$ cat src/rtl/result_merge_fifo.sv
// result_merge_fifo
//   Buffers the result beats of two lanes in per-lane FIFOs and merges them
//   round-robin onto a single registered valid/ready output stream. Each lane
//   can be flushed independently, and beats that arrive at a full FIFO are
//   dropped and flagged.
//
// Optional feature: define RESULT_MERGE_STATS_EN to add the saturating per-lane
// drop counters drop_cnt_1/drop_cnt_2. When it is not defined those ports do not
// exist and all other behaviour is unchanged.
//
// Ports
//   clk, reset             clock, synchronous active-high reset
//   in_valid_N/in_data_N   lane N beat (one beat per high cycle)
//   in_flush_N             clear lane N FIFO and kill a pending lane N output beat
//   in_ready_N             lane N FIFO not full (0 while reset is high)
//   out_valid/out_data     registered output beat
//   out_src                0 = lane 1, 1 = lane 2
//   out_ready              consumer accepts when out_valid & out_ready
//   overflow_N             sticky: a lane N beat was dropped
//   drop_cnt_N             dropped-beat counters (RESULT_MERGE_STATS_EN only)
module result_merge_fifo #(
  parameter int unsigned DATA_W = 32,
  parameter int unsigned DEPTH  = 4,
  parameter int unsigned CNT_W  = 16
) (
  input  logic              clk,
  input  logic              reset,
  input  logic              in_valid_1,
  input  logic [DATA_W-1:0] in_data_1,
  input  logic              in_flush_1,
  input  logic              in_valid_2,
  input  logic [DATA_W-1:0] in_data_2,
  input  logic              in_flush_2,
  output logic              in_ready_1,
  output logic              in_ready_2,
  output logic              out_valid,
  output logic [DATA_W-1:0] out_data,
  output logic              out_src,
  input  logic              out_ready,
  output logic              overflow_1,
  output logic              overflow_2
`ifdef RESULT_MERGE_STATS_EN
  ,
  output logic [CNT_W-1:0]  drop_cnt_1,
  output logic [CNT_W-1:0]  drop_cnt_2
`endif
);

  localparam int unsigned AddrW = $clog2(DEPTH);
  localparam int unsigned PtrW  = AddrW + 1;

  if (DEPTH < 2 || (DEPTH & (DEPTH - 1)) != 0 || CNT_W == 0) begin : g_param_check
    $error("result_merge_fifo: DEPTH must be a power of 2 >= 2 and CNT_W nonzero");
  end

  // Lane index 0 is lane 1, index 1 is lane 2.
  logic [1:0]        in_valid, in_flush;
  logic [DATA_W-1:0] in_data   [2];
  logic [DATA_W-1:0] head_data [2];
  logic [1:0]        empty, full, push, drop, elig;

  logic [DATA_W-1:0] mem_q      [2][DEPTH];
  logic [PtrW-1:0]   wr_ptr_q   [2];
  logic [PtrW-1:0]   rd_ptr_q   [2];
  logic [1:0]        overflow_q;

  logic              out_valid_q;
  logic [DATA_W-1:0] out_data_q;
  logic              out_src_q;
  logic              last_q;     // lane served by the most recent load (1 = lane 2)

  logic              kill, load_slot, load, sel;
  logic [1:0]        pop;

  always_comb begin
    in_valid   = {in_valid_2, in_valid_1};
    in_flush   = {in_flush_2, in_flush_1};
    in_data[0] = in_data_1;
    in_data[1] = in_data_2;
    for (int i = 0; i < 2; i++) begin
      empty[i]     = (wr_ptr_q[i] == rd_ptr_q[i]);
      full[i]      = (wr_ptr_q[i][PtrW-1] != rd_ptr_q[i][PtrW-1]) &&
                     (wr_ptr_q[i][AddrW-1:0] == rd_ptr_q[i][AddrW-1:0]);
      // Push decision uses the full flag at the start of the cycle, so a
      // same-cycle pop never makes room for a push.
      push[i]      = in_valid[i] & ~in_flush[i] & ~full[i];
      drop[i]      = in_valid[i] & ~in_flush[i] & full[i];
      elig[i]      = ~empty[i] & ~in_flush[i];
      head_data[i] = mem_q[i][rd_ptr_q[i][AddrW-1:0]];
    end

    // A flush of the lane whose beat sits in the output register discards it,
    // and the register stays empty for that cycle regardless of out_ready.
    kill      = out_valid_q & in_flush[out_src_q];
    load_slot = (~out_valid_q | out_ready) & ~kill;
    sel       = (elig == 2'b11) ? ~last_q : elig[1];
    load      = load_slot & (|elig);
    pop       = 2'b00;
    if (load) pop[sel] = 1'b1;
  end

  always_ff @(posedge clk) begin
    if (reset) begin
      for (int i = 0; i < 2; i++) begin
        wr_ptr_q[i] <= '0;
        rd_ptr_q[i] <= '0;
      end
      overflow_q  <= 2'b00;
      out_valid_q <= 1'b0;
      out_data_q  <= '0;
      out_src_q   <= 1'b0;
      last_q      <= 1'b1;
    end else begin
      for (int i = 0; i < 2; i++) begin
        if (in_flush[i]) begin
          wr_ptr_q[i] <= '0;
          rd_ptr_q[i] <= '0;
        end else begin
          if (push[i]) wr_ptr_q[i] <= wr_ptr_q[i] + 1'b1;
          if (pop[i])  rd_ptr_q[i] <= rd_ptr_q[i] + 1'b1;
        end
        if (drop[i]) overflow_q[i] <= 1'b1;
      end

      if (kill) begin
        out_valid_q <= 1'b0;
      end else if (load_slot) begin
        out_valid_q <= |elig;
      end
      if (load) begin
        out_data_q <= head_data[sel];
        out_src_q  <= sel;
        last_q     <= sel;
      end
    end
  end

  // Storage needs no reset: the pointers define which entries are live.
  always_ff @(posedge clk) begin
    for (int i = 0; i < 2; i++) begin
      if (push[i]) mem_q[i][wr_ptr_q[i][AddrW-1:0]] <= in_data[i];
    end
  end

`ifdef RESULT_MERGE_STATS_EN
  logic [CNT_W-1:0] drop_cnt_q [2];

  always_ff @(posedge clk) begin
    for (int i = 0; i < 2; i++) begin
      if (reset) begin
        drop_cnt_q[i] <= '0;
      end else if (drop[i] && (drop_cnt_q[i] != {CNT_W{1'b1}})) begin
        drop_cnt_q[i] <= drop_cnt_q[i] + 1'b1;
      end
    end
  end

  assign drop_cnt_1 = drop_cnt_q[0];
  assign drop_cnt_2 = drop_cnt_q[1];
`endif

  assign in_ready_1 = ~reset & ~full[0];
  assign in_ready_2 = ~reset & ~full[1];
  assign out_valid  = out_valid_q;
  assign out_data   = out_data_q;
  assign out_src    = out_src_q;
  assign overflow_1 = overflow_q[0];
  assign overflow_2 = overflow_q[1];

endmodule

$ cat config.mk
export PLATFORM = ihp-sg13g2
export DESIGN_NAME = result_merge_fifo
export DESIGN_NICKNAME = d
export VERILOG_FILES = /design/src/rtl/result_merge_fifo.sv
export SDC_FILE = /design/constraint.sdc
export NUM_CORES = 1
export LEC_CHECK = 0
export ABC_AREA = 1
export BUFFER_PORTS_ARGS = -buffer_cell sg13g2_buf_2
export CAP_MARGIN = 20
export CORE_MARGIN = 20
export CORE_UTILIZATION = 40
export CTS_BUF_LIST = sg13g2_buf_4
export DETAILED_ROUTE_END_ITERATION = 8
export GPL_TIMING_DRIVEN = 0
export SYNTH_ARGS = -nofsm -noshare
export SYNTH_HDL_FRONTEND = slang
export SYNTH_SLANG_ARGS = --single-unit
$ cat constraint.sdc
create_clock -name clk -period 1.4 [get_ports clk]
set_input_delay 0.14 -clock clk [delete_from_list [all_inputs] [get_ports clk]]
set_output_delay 0.14 -clock clk [all_outputs]
set_load 0.01 [all_outputs]
==> summary.txt, run 1 <==
# DRC = 0
Hold Vio Cnt, Final = 0
RSZ-0062 raised after global routing = yes
Boundary Pins = 109
Die Width = 295.0 um
Final Max Tran Viols = 0
status = complete, but fails checks
DR iter-0 viols = 787
largest net degree at the start of global routing = 9
Core Util, Final = 55.73%
final non-filler cell total = 2381
Crit. End Element = flop
# diodes = 0
dpl cells = 2159
HPWL Detailed = 50480 um
syn avg cell area = 15.86 um2
Post-Route WL = 67870 um
Tap Cells = 0
Final Critical Period = 1.453 ns
IO buf count = 108
vias in the first global route = 13260
most common cell after layout, fill and taps aside = nand2_1
# rows = 66
DR vias = 13210
fmax = 0.6882 GHz
RePlAce Congestion = 0.4873
most frequent cells in the layout = nand2_1, tiehi, dfrbpq_1, o21ai_1, buf_2
first drt pass iteration count = 5
Slew @ Worst Pin = 0.2361 ns
slowest CP cell = dfrbpq_1
clock root buffer = buf_4
Crit path max-delay family = buffers and inverters
CTS Buf Count = 65
Clk pin slew, worst setup/hold paths = 0.05 ns
relative slew slack = 90.59%
Die ar. = 0.08703 mm2
Max IR drop VDD = 14.75 mV
Layout area overhead = 35.99%
sequential cell area fraction in the yosys report = 57.45%
clk buf depth = 3
top_reg_cell synth = dfrbpq_1
failing checks = negative setup slack
total power = 21.35 mW
GR Util All Layers = 9.917%
clk sinks = 305
PwrDens = 603.4 mW/mm2
antenna violations before repair = 0
worst path buffer plus inverter count = 5
unique cell type count in the Yosys netlist = 25
WL/cell = 28.51 um
CTS tree = done
final worst-path cycle share = 103.8%
Synthesis Warnings = 1
H-Tree Depth = 3
Clock Skews = 0.01541 ns
post-route ant nets = 0
vias per cell = 5.548
Worst Setup Start Kind = flop
Crit path top cell by count = nand2_2
Worst Path Required = 1.68 ns
Setup Viol. Count Final = 12
Critical Path, Cell by Cell = buf_8, xnor2_1, nand2_2, o21ai_1, buf_1, a21oi_2, nand2_2, buf_8, nor2_2, buf_8, buf_16, nand2_2, nand2_2
Initial Utilization = 40.98%
Skew-Pair Late Insertion Delay = 0.40 ns
first-pass GRT wire length = 98160 um
PnR worst setup slack = -0.05312 ns
critical path's largest stage delay = 0.19 ns
core footprint = 0.06347 mm2
Worst Path Max Fanout = 8
chip height = 295.0 um
share of layout cells above drive strength 1 = 21.92%
Post-Syn Area = 0.02601 mm2
Cells after Synth = 1640
# nets final = 2426
CP arrival = 1.74 ns
Max-Cap Viols = 0
Pleak = 1996 nW
CP Class = reg2reg
max-fanout violation count = 0
HP Class = in2reg
fillcell total = 3450
hold_ws = 0.03327 ns
gr ovfl total = 0
Synth Register Bits = 305
==> flip-flops by register name (all words and copies together) (netlist names) <==
register / count
mem_q: 256
out_data: 32
rd_ptr_q: 6
wr_ptr_q: 6
overflow_q: 2
last_q: 1
out_src: 1
out_valid: 1
==> cell families after synthesis <==
group	Yosys count	synth area share, %
XOR/XNOR	10	0.5581
other	1	0.02790
AO/OA/AOI/OAI	378	13.71
flip-flops	305	57.45
AND/OR/NAND/NOR	722	21.92
buffers and inverters	224	6.334
==> area by class of cell <==
| cell class | instances | area [um2] | share of cell area, % |
|---|---|---|---|
| clock buffer | 65 | 943.5 | 2.667 |
| buffer | 105 | 1671 | 4.724 |
| sequential | 305 | 14960 | 42.29 |
| clock inverter | 28 | 174.2 | 0.4924 |
| inverter | 111 | 629.6 | 1.780 |
| timing repair buffer | 352 | 4979 | 14.07 |
| tie | 305 | 2214 | 6.258 |
| multi-input combinational | 1110 | 9805 | 27.72 |
==> through the flow <==
step	setup WS [ns]	area [um2]	setup TNS [ns]
final	-0.05312	35370	-0.4490
after floorplan	0.1633	28220	0
after global routing	-0.1456	35370	-6.997
after detailed placement	-0.6428	29970	-121.14
after global placement	-0.3089	29200	-10.61
after CTS	-0.04303	33460	-0.1655
==> final timing paths <==
check	from	to	slack, ns	depth (start not counted)
setup / recovery	rd_ptr_q[1][1]$_SDFFCE_PN0P_	out_data[16]$_SDFFE_PP0P_	-0.05	13
hold / removal	in_data_2[24]	mem_q[0][216]$_DFFE_PP_	0.03	3
setup reg to reg	rd_ptr_q[1][1]$_SDFFCE_PN0P_	out_data[16]$_SDFFE_PP0P_	-0.05	13
hold reg to reg	mem_q[0][223]$_DFFE_PP_	mem_q[0][223]$_DFFE_PP_	0.29	2
==> cells in the mapped netlist, types with 3 or more instances <==
cell type / instances / area [um2]
nor3_1: 4 / 36.29
nand2_2: 14 / 152.4
dfrbpq_1: 305 / 14940
a22oi_1: 62 / 672.6
nand2b_1: 86 / 780.2
nor2_1: 85 / 616.9
buf_1: 42 / 304.8
inv_1: 111 / 604.2
nor2_2: 3 / 32.66
nor2b_1: 14 / 127.0
nand3_1: 57 / 517.1
nand2_1: 429 / 3114
buf_8: 5 / 117.9
a21oi_1: 64 / 580.6
buf_2: 62 / 562.5
nand4_1: 27 / 293.9
a221oi_1: 3 / 43.55
buf_4: 4 / 58.06
o21ai_1: 247 / 2241
xnor2_1: 8 / 116.1
==> where the power goes <==
part	total (mW)	switching, mW	internal, mW
Clock	3.98	2.20	1.78
Combinational	3.36	1.76	1.61
Sequential	14.0	0.451	13.5
Total	21.3	4.41	16.9
==> worst reg2reg max path: cells and delay by family, from the launching register on <==
| kind | cells | stage delay (ns) |
|---|---|---|
| AO/OA/AOI/OAI | 2 | 0.20 |
| XOR/XNOR | 1 | 0.12 |
| buffers and inverters | 5 | 0.49 |
| flip-flops | 1 | 0.19 |
| AND/OR/NAND/NOR | 5 | 0.36 |
==> routing by layer <==
layer / wire, um / part of all wire (%) / GRT usage (%)
Metal2: 35860 / 53 / 25.00
Metal3: 28330 / 42 / 15.23
Metal4: 3666 / 5.4 / 0.4555
Metal5: 24 / 0.035 / 0
==> timing repair <==
item,CTS,global route
hold buffers,66,1
resized for setup,248,250
setup buffers,35,44
endpoints found under the hold margin,238,1
endpoints found under the setup margin,292,255
pin swaps,14,59
Note: power is estimated with default switching activity, not from simulation.
==> inputs of run 2 (changes only) <==
--- a/config.mk
+++ b/config.mk
@@ -5,7 +5,6 @@
 export SDC_FILE = /design/constraint.sdc
 export NUM_CORES = 1
 export LEC_CHECK = 0
-export ABC_AREA = 1
 export BUFFER_PORTS_ARGS = -buffer_cell sg13g2_buf_2
 export CAP_MARGIN = 20
 export CORE_MARGIN = 20
==> summary.txt, run 2 <==
Post-Route WL = 49920 um (-26%)
Slew @ Worst Pin = 0.3343 ns (+0.09824 ns)
Initial Utilization = 40.92% (-0.061 points)
clock root buffer = buf_4
Cells after Synth = 884 (-46%)
Layout area overhead = 32.22%
Max IR drop VDD = 8.293 mV (-44%)
Core Util, Final = 54.11% (-1.6 points)
relative slew slack = 86.67% (-3.9 points)
clk buf depth = 3 (unchanged)
most common cell after layout, fill and taps aside = tiehi
Metal4 Wirelength = 680 um (-81%)
max-fanout violation count = 0 (unchanged)
Crit. End Element = flop
# DRC = 0 (unchanged)
CP arrival = 1.70 ns (-0.04 ns)
slowest CP cell = dfrbpq_1
# nets final = 1638 (-32%)
Worst Setup Start Kind = flop
Critical Path, Cell by Cell = buf_8, xor2_1, nand3b_1, buf_4, a22oi_1, buf_2, and3_2, buf_8, buf_16, buf_16, a22oi_1, nand2_1
syn avg cell area = 28.50 um2 (+80%)
Worst Path Required = 1.68 ns (about the same)
Die Width = 291.0 um (-1.4%)
Skew-Pair Late Insertion Delay = 0.41 ns (about the same)
Placed Area = 0.02874 mm2 (-4.1%)
GR Util All Layers = 7.483% (-2.4 points)
Clk pwr share = 19.5% (+0.8 points)
fillcell total = 3168 (-8.2%)
sw frac = 17.01% (-3.6 points)
H-Tree Depth = 3 (unchanged)
Commonest cells post-synth = dfrbpq_1, mux2_1, mux4_1
CTS Buf Count = 62 (-4.6%)
total power = 19.89 mW (-6.8%)
Die ar. = 0.08466 mm2 (-2.7%)
hold_ws = -0.1148 ns (-0.1481 ns)
DR iter-0 viols = 310 (-61%)
top_reg_cell synth = dfrbpq_1
Post-Syn Area = 0.02519 mm2 (-3.1%)
core footprint = 0.06156 mm2 (-3.0%)
Hold Vio Cnt, Final = 1 (+1)
PwrDens = 597.1 mW/mm2 (-1.1%)
# hold bufs at CTS = 66 (unchanged)
post-route ant nets = 0 (unchanged)
HPWL Detailed = 37190 um (-26%)
cell accounting for the most synthesized area = dfrbpq_1
RSZ-0062 raised after global routing = yes
status = complete, but fails checks
Boundary Pins = 109 (unchanged)
IO buf count = 107 (-0.93%)
Tap Cells = 0 (unchanged)
Setup Viol. Count Final = 4 (-8)
critical path's largest stage delay = 0.19 ns (about the same)
# diodes = 0 (unchanged)
area of the multi-input gates = 0.008945 mm2 (-8.8%)
Clock Skews = 0.01537 ns (-0.00004290 ns)
combinational power share = 11.5% (-4.3 points)
Clk pin slew, worst setup/hold paths = 0.05 ns (about the same)
WL/cell = 31.26 um (+9.6%)
antenna violations before repair = 0 (unchanged)
Synthesis Warnings = 1 (unchanged)
fmax = 0.7053 GHz (+2.5%)
sequential cell area = 0.01495 mm2 (about the same)
# rows = 65 (-1.5%)
largest net degree at the start of global routing = 9 (unchanged)
chip height = 291.0 um (-1.4%)
routed length on Metal3 = 23010 um (-19%)
first drt pass iteration count = 4 (-1)
vias per cell = 5.384 (-3.0%)
Synth Register Bits = 305 (unchanged)
CP Class = reg2reg
Net Switching = 3.383 mW (-23%)
HP Class = in2reg
Pleak = 2031 nW (+1.7%)
Final Max Tran Viols = 0 (unchanged)
clk sinks = 305 (unchanged)
first-pass GRT wire length = 71990 um (-27%)
max FFs per register = 256 (unchanged)
Worst Path Max Fanout = 8 (unchanged)
Reg2Reg Setup Slack = -0.02 ns (+0.04 ns)
ranking of synthesized cells by area = dfrbpq_1, mux2_1, mux4_1, buf_8, a22oi_1
failing checks = negative hold slack, negative setup slack
Max-Cap Viols = 0 (unchanged)
DR vias = 8598 (-35%)
most common cell in the netlist = dfrbpq_1
final worst-path cycle share = 101.3% (-2.5 points)
Final Critical Period = 1.418 ns (-0.03533 ns)
most frequent cells in the layout = tiehi, dfrbpq_1, mux2_1, buf_2, buf_1
share of layout cells above drive strength 1 = 19.97% (-1.9 points)
area share of the largest cell type after synthesis = 59.31% (+1.9 points)
Setup TNS = -0.02312 ns (+0.4259 ns)
sequential cell area fraction in the yosys report = 59.31% (+1.9 points)
Pint = 16.50 mW (-2.5%)
PnR worst setup slack = -0.01779 ns (+0.03533 ns)
RePlAce Congestion = 0.5062 (+3.9%)
Seq pwr share = 68.9% (+3.3 points)
CTS tree = done
unique cell type count in the Yosys netlist = 33 (+32%)
gr ovfl total = 0 (unchanged)
vias in the first global route = 9544 (-28%)
Metal2 WL = 26220 um (-27%)
final instance area = 0.03331 mm2 (-5.8%)
run 2: cell type report:
type                       instances  area share, %
clock buffer                      65          2.832
clock inverter                    29         0.4902
inverter                           8         0.1362
tie                              305          6.645
timing repair buffer             318          13.66
sequential                       305          44.87
buffer                            63          4.510
multi-input combinational        504          26.85
run 2: stage by stage:
| stage | worst slack [ns] | std cells |
|---|---|---|
| global placement | -0.1668 | 1295 |
| CTS | -0.03201 | 1560 |
| global route | -0.1084 | 1597 |
| finish | -0.01779 | 1597 |
| floorplan | 0.1449 | 1188 |
| detailed placement | -0.8050 | 1346 |
run 2: cell families after synthesis:
family          share of synthesized area (%)
xor+xnor                                1.095
compound gates                          2.119
flops                                   59.31
simple gates                            3.961
other cells                           0.02881
buf+inv                                 5.294
mux                                     28.19
run 2: power by group through the flow:
| stage | clock [mW] | sequential (mW) | combinational [mW] |
|---|---|---|---|
| final | 3.89 | 13.7 | 2.29 |
| after global routing | 4.29 | 13.8 | 2.46 |
| after CTS | 3.93 | 13.7 | 2.18 |
| after detailed placement | 0 | 13.9 | 1.92 |
| after global placement | 0 | 13.8 | 1.88 |
| after floorplan | 0 | 13.7 | 1.40 |
run 2: path summary, 6_finish.rpt:
check,startpoint,to,depth (start not counted)
worst min-delay path,reset,out_data[26]$_SDFFE_PP0P_,2
worst min register to register,out_data[8]$_SDFFE_PP0P_,out_data[8]$_SDFFE_PP0P_,2
worst max-delay path,rd_ptr_q[0][1]$_SDFFCE_PN0P_,out_data[17]$_SDFFE_PP0P_,12
worst max register to register,rd_ptr_q[0][1]$_SDFFCE_PN0P_,out_data[17]$_SDFFE_PP0P_,12
run 2: timing repair:
action	CTS	global route
endpoints found under the setup margin	303	237
resized for setup	122	79
hold endpoints to repair	259	1
setup buffers	55	45
pin swaps	26	48
run 2: routing by layer:
layer | track usage, % | part of all wire, % | vias to the layer above
Metal5 | 0 | 0.0080 | -
Metal4 | 0.06086 | 1.4 | 2
Metal3 | 12.79 | 46 | 70
Metal2 | 17.54 | 53 | 3856
Metal1 | - | - | 4670
run 2: critical path: cells and delay by family (launching register included):
family | cells | cell delay (ns)
buf+inv | 6 | 0.51
compound gates | 2 | 0.14
xor+xnor | 1 | 0.11
flops | 1 | 0.19
simple gates | 3 | 0.34
==> inputs of run 3 (changes only) <==
--- a/config.mk
+++ b/config.mk
@@ -5,12 +5,12 @@
 export SDC_FILE = /design/constraint.sdc
 export NUM_CORES = 1
 export LEC_CHECK = 0
-export BUFFER_PORTS_ARGS = -buffer_cell sg13g2_buf_2
 export CAP_MARGIN = 20
 export CORE_MARGIN = 20
 export CORE_UTILIZATION = 40
 export CTS_BUF_LIST = sg13g2_buf_4
 export DETAILED_ROUTE_END_ITERATION = 8
+export DONT_BUFFER_PORTS = 1
 export GPL_TIMING_DRIVEN = 0
 export SYNTH_ARGS = -nofsm -noshare
 export SYNTH_HDL_FRONTEND = slang
==> constraint.sdc (replaced) <==
create_clock -name clk -period 1.2 [get_ports clk]
set_input_delay 0.12 -clock clk [delete_from_list [all_inputs] [get_ports clk]]
set_output_delay 0.12 -clock clk [all_outputs]
set_load 0.01 [all_outputs]
==> summary.txt, run 3 (synthesis gave the netlist of run 2 again) <==
status = complete, but fails checks
failing checks = negative setup slack
Slew @ Worst Pin = 0.3402 ns (+0.005914 ns)
clk buf depth = 3 (unchanged)
Max-Cap Viols = 0 (unchanged)
DR vias = 8484 (-1.3%)
chip height = 291.0 um (unchanged)
WL/cell = 34.09 um (+9.1%)
relative slew slack = 86.43% (-0.24 points)
Clock Skews = 0.02924 ns (+0.01387 ns)
Reg2Reg Depth = 13 (+1)
# rows = 65 (unchanged)
Layout area overhead = 34.03%
PwrDens = 689.9 mW/mm2 (+16%)
routed length on Metal3 = 23520 um (+2.2%)
DR iter-0 viols = 255 (-18%)
# diodes = 0 (unchanged)
Tap Cells = 0 (unchanged)
Max IR drop VDD = 16.84 mV (+100%)
RePlAce Congestion = 0.4972 (-1.8%)
Initial Utilization = 40.92% (unchanged)
Die Width = 291.0 um (unchanged)
critical path's largest stage delay = 0.19 ns (about the same)
clock root buffer = buf_4
Post-Route WL = 51980 um (+4.1%)
CP Class = reg2reg
first drt pass iteration count = 4 (unchanged)
CTS Buf Count = 62 (unchanged)
max FFs per register = 256 (unchanged)
HPWL Detailed = 37710 um (+1.4%)
most common cell after layout, fill and taps aside = tiehi
# DRC = 0 (unchanged)
Die ar. = 0.08466 mm2 (unchanged)
vias per cell = 5.563 (+3.3%)
# nets final = 1566 (-4.4%)
Final Critical Period = 1.494 ns (+0.07663 ns)
Critical Path, Cell by Cell = buf_8, xnor2_1, buf_1, nand3_1, buf_4, nand2_2, buf_2, nor2_2, buf_2, buf_8, buf_16, buf_16, mux2_1
core footprint = 0.06156 mm2 (unchanged)
Worst Hold Launch = in_valid_1
most frequent cells in the layout = tiehi, dfrbpq_1, mux2_1, buf_1, buf_4
Min-Delay Endpoint = wr_ptr_q[0][1]$_SDFFCE_PN0P_
Metal2 WL = 27470 um (+4.7%)
Setup Viol. Count Final = 300 (+296)
Clk pin slew, worst setup/hold paths = 0.04 ns (about the same)
Skew-Pair Late Insertion Delay = 0.42 ns (about the same)
Worst Path Max Fanout = 8 (unchanged)
fmax = 0.6692 GHz (-5.1%)
final worst-path cycle share = 124.5% (+23 points)
largest net degree at the start of global routing = 9 (unchanged)
max-fanout violation count = 0 (unchanged)
Hold Vio Cnt, Final = 0 (-1)
clk sinks = 305 (unchanged)
antenna violations before repair = 0 (unchanged)
Reg2Reg Setup Slack = -0.29 ns (-0.28 ns)
Metal4 Wirelength = 994 um (+46%)
FF-to-FF Start = wr_ptr_q[1][1]$_SDFFCE_PN0P_
WHS Path Cells = 4 (+2)
CTS tree = done
Crit. End Element = flop
Pleak = 2043 nW (+0.61%)
share of layout cells above drive strength 1 = 16.79% (-3.2 points)
slowest CP cell = dfrbpq_1
dpl cells = 1239 (-7.9%)
final non-filler cell total = 1525 (-4.5%)
H-Tree Depth = 3 (unchanged)
first-pass GRT wire length = 74300 um (+3.2%)
post-route ant nets = 0 (unchanged)
PnR worst setup slack = -0.2944 ns (-0.2766 ns)
Worst Setup Start Kind = flop
Core Util, Final = 54.85% (+0.74 points)
vias in the first global route = 9304 (-2.5%)
HP Class = in2reg
RSZ-0062 raised after global routing = yes
GR Util All Layers = 7.816% (+0.33 points)
Final Max Tran Viols = 0 (unchanged)
Worst Path Required = 1.47 ns (-0.21 ns)
IO buf count = 0 (-100%)
Boundary Pins = 109 (unchanged)
CP arrival = 1.77 ns (+0.07 ns)
gr ovfl total = 0 (unchanged)
reg-to-reg critical path endpoint = mem_q[0][146]$_DFFE_PP_
==> run 3: worst max-delay path: cells and delay by family, from the launching register on <==
family                 cells  cell delay (ns)
XOR/XNOR                   1             0.10
buffers and inverters      8             0.71
multiplexers               1             0.15
flip-flops                 1             0.19
AND/OR/NAND/NOR            3             0.22
==> run 3: what timing repair did <==
action / CTS / global route
gates resized for setup: 219 / 95
hold endpoints to repair: 271 / 0
pin swaps: 45 / 34
endpoints found under the setup margin: 303 / 304
gates cloned: 0 / 0
hold buffers: 71 / 0
setup buffers: 103 / 58
==> run 3: how the worst max path moves through the flow <==
stage,depth (start not counted),start,end
2_1_floorplan,11,rd_ptr_q[0][1]$_SDFFCE_PN0P_,out_data[16]$_SDFFE_PP0P_
3_3_place_gp,5,rd_ptr_q[0][0]$_SDFFCE_PN0P_,out_data[8]$_SDFFE_PP0P_
3_5_place_dp,9,rd_ptr_q[1][0]$_SDFFCE_PN0P_,mem_q[0][162]$_DFFE_PP_
4_1_cts,13,rd_ptr_q[0][0]$_SDFFCE_PN0P_,out_data[2]$_SDFFE_PP0P_
5_1_grt,13,wr_ptr_q[1][1]$_SDFFCE_PN0P_,mem_q[0][144]$_DFFE_PP_
6_report,13,wr_ptr_q[1][1]$_SDFFCE_PN0P_,mem_q[0][146]$_DFFE_PP_
==> run 3: per-stage QoR <==
stage / hold WS (ns) / setup slack, ns / setup TNS (ns) / cell area, um2 / power, mW
2_1_floorplan: 0.2491 / -0.02929 / -0.9618 / 27400 / 17.63
3_3_place_gp: 0.2513 / -0.3584 / -56.69 / 27400 / 18.15
3_5_place_dp: 0.2519 / -0.9277 / -178.39 / 27770 / 18.24
4_1_cts: 0.02607 / -0.2759 / -49.21 / 32840 / 23.23
5_1_grt: 0.02221 / -0.3757 / -76.29 / 33770 / 23.99
6_report: 0.04034 / -0.2944 / -57.98 / 33770 / 23.30
==> run 3: routing by layer <==
layer	part of all wire, %	track usage (%)
Metal2	53	18.73
Metal3	45	12.95
Metal4	1.9	0.1724
Metal5	0	0
==> run 3: power by group <==
| part | switching [mW] | total (mW) | internal, mW |
|---|---|---|---|
| Sequential | 0.535 | 16.0 | 15.5 |
| Clock | 2.52 | 4.58 | 2.06 |
| Combinational | 0.966 | 2.67 | 1.70 |
| Total | 4.02 | 23.3 | 19.3 |
==> run 3: final cells by class <==
cell class	count	area [um2]
plain buffers	51	1268
clock inverters	29	165.1
fillers	3049	27800
clock buffers	65	943.5
tie cells	305	2214
inverters	8	47.17
repair buffers	258	5218
flip-flops and latches	305	14950
multi-input cells	504	8958
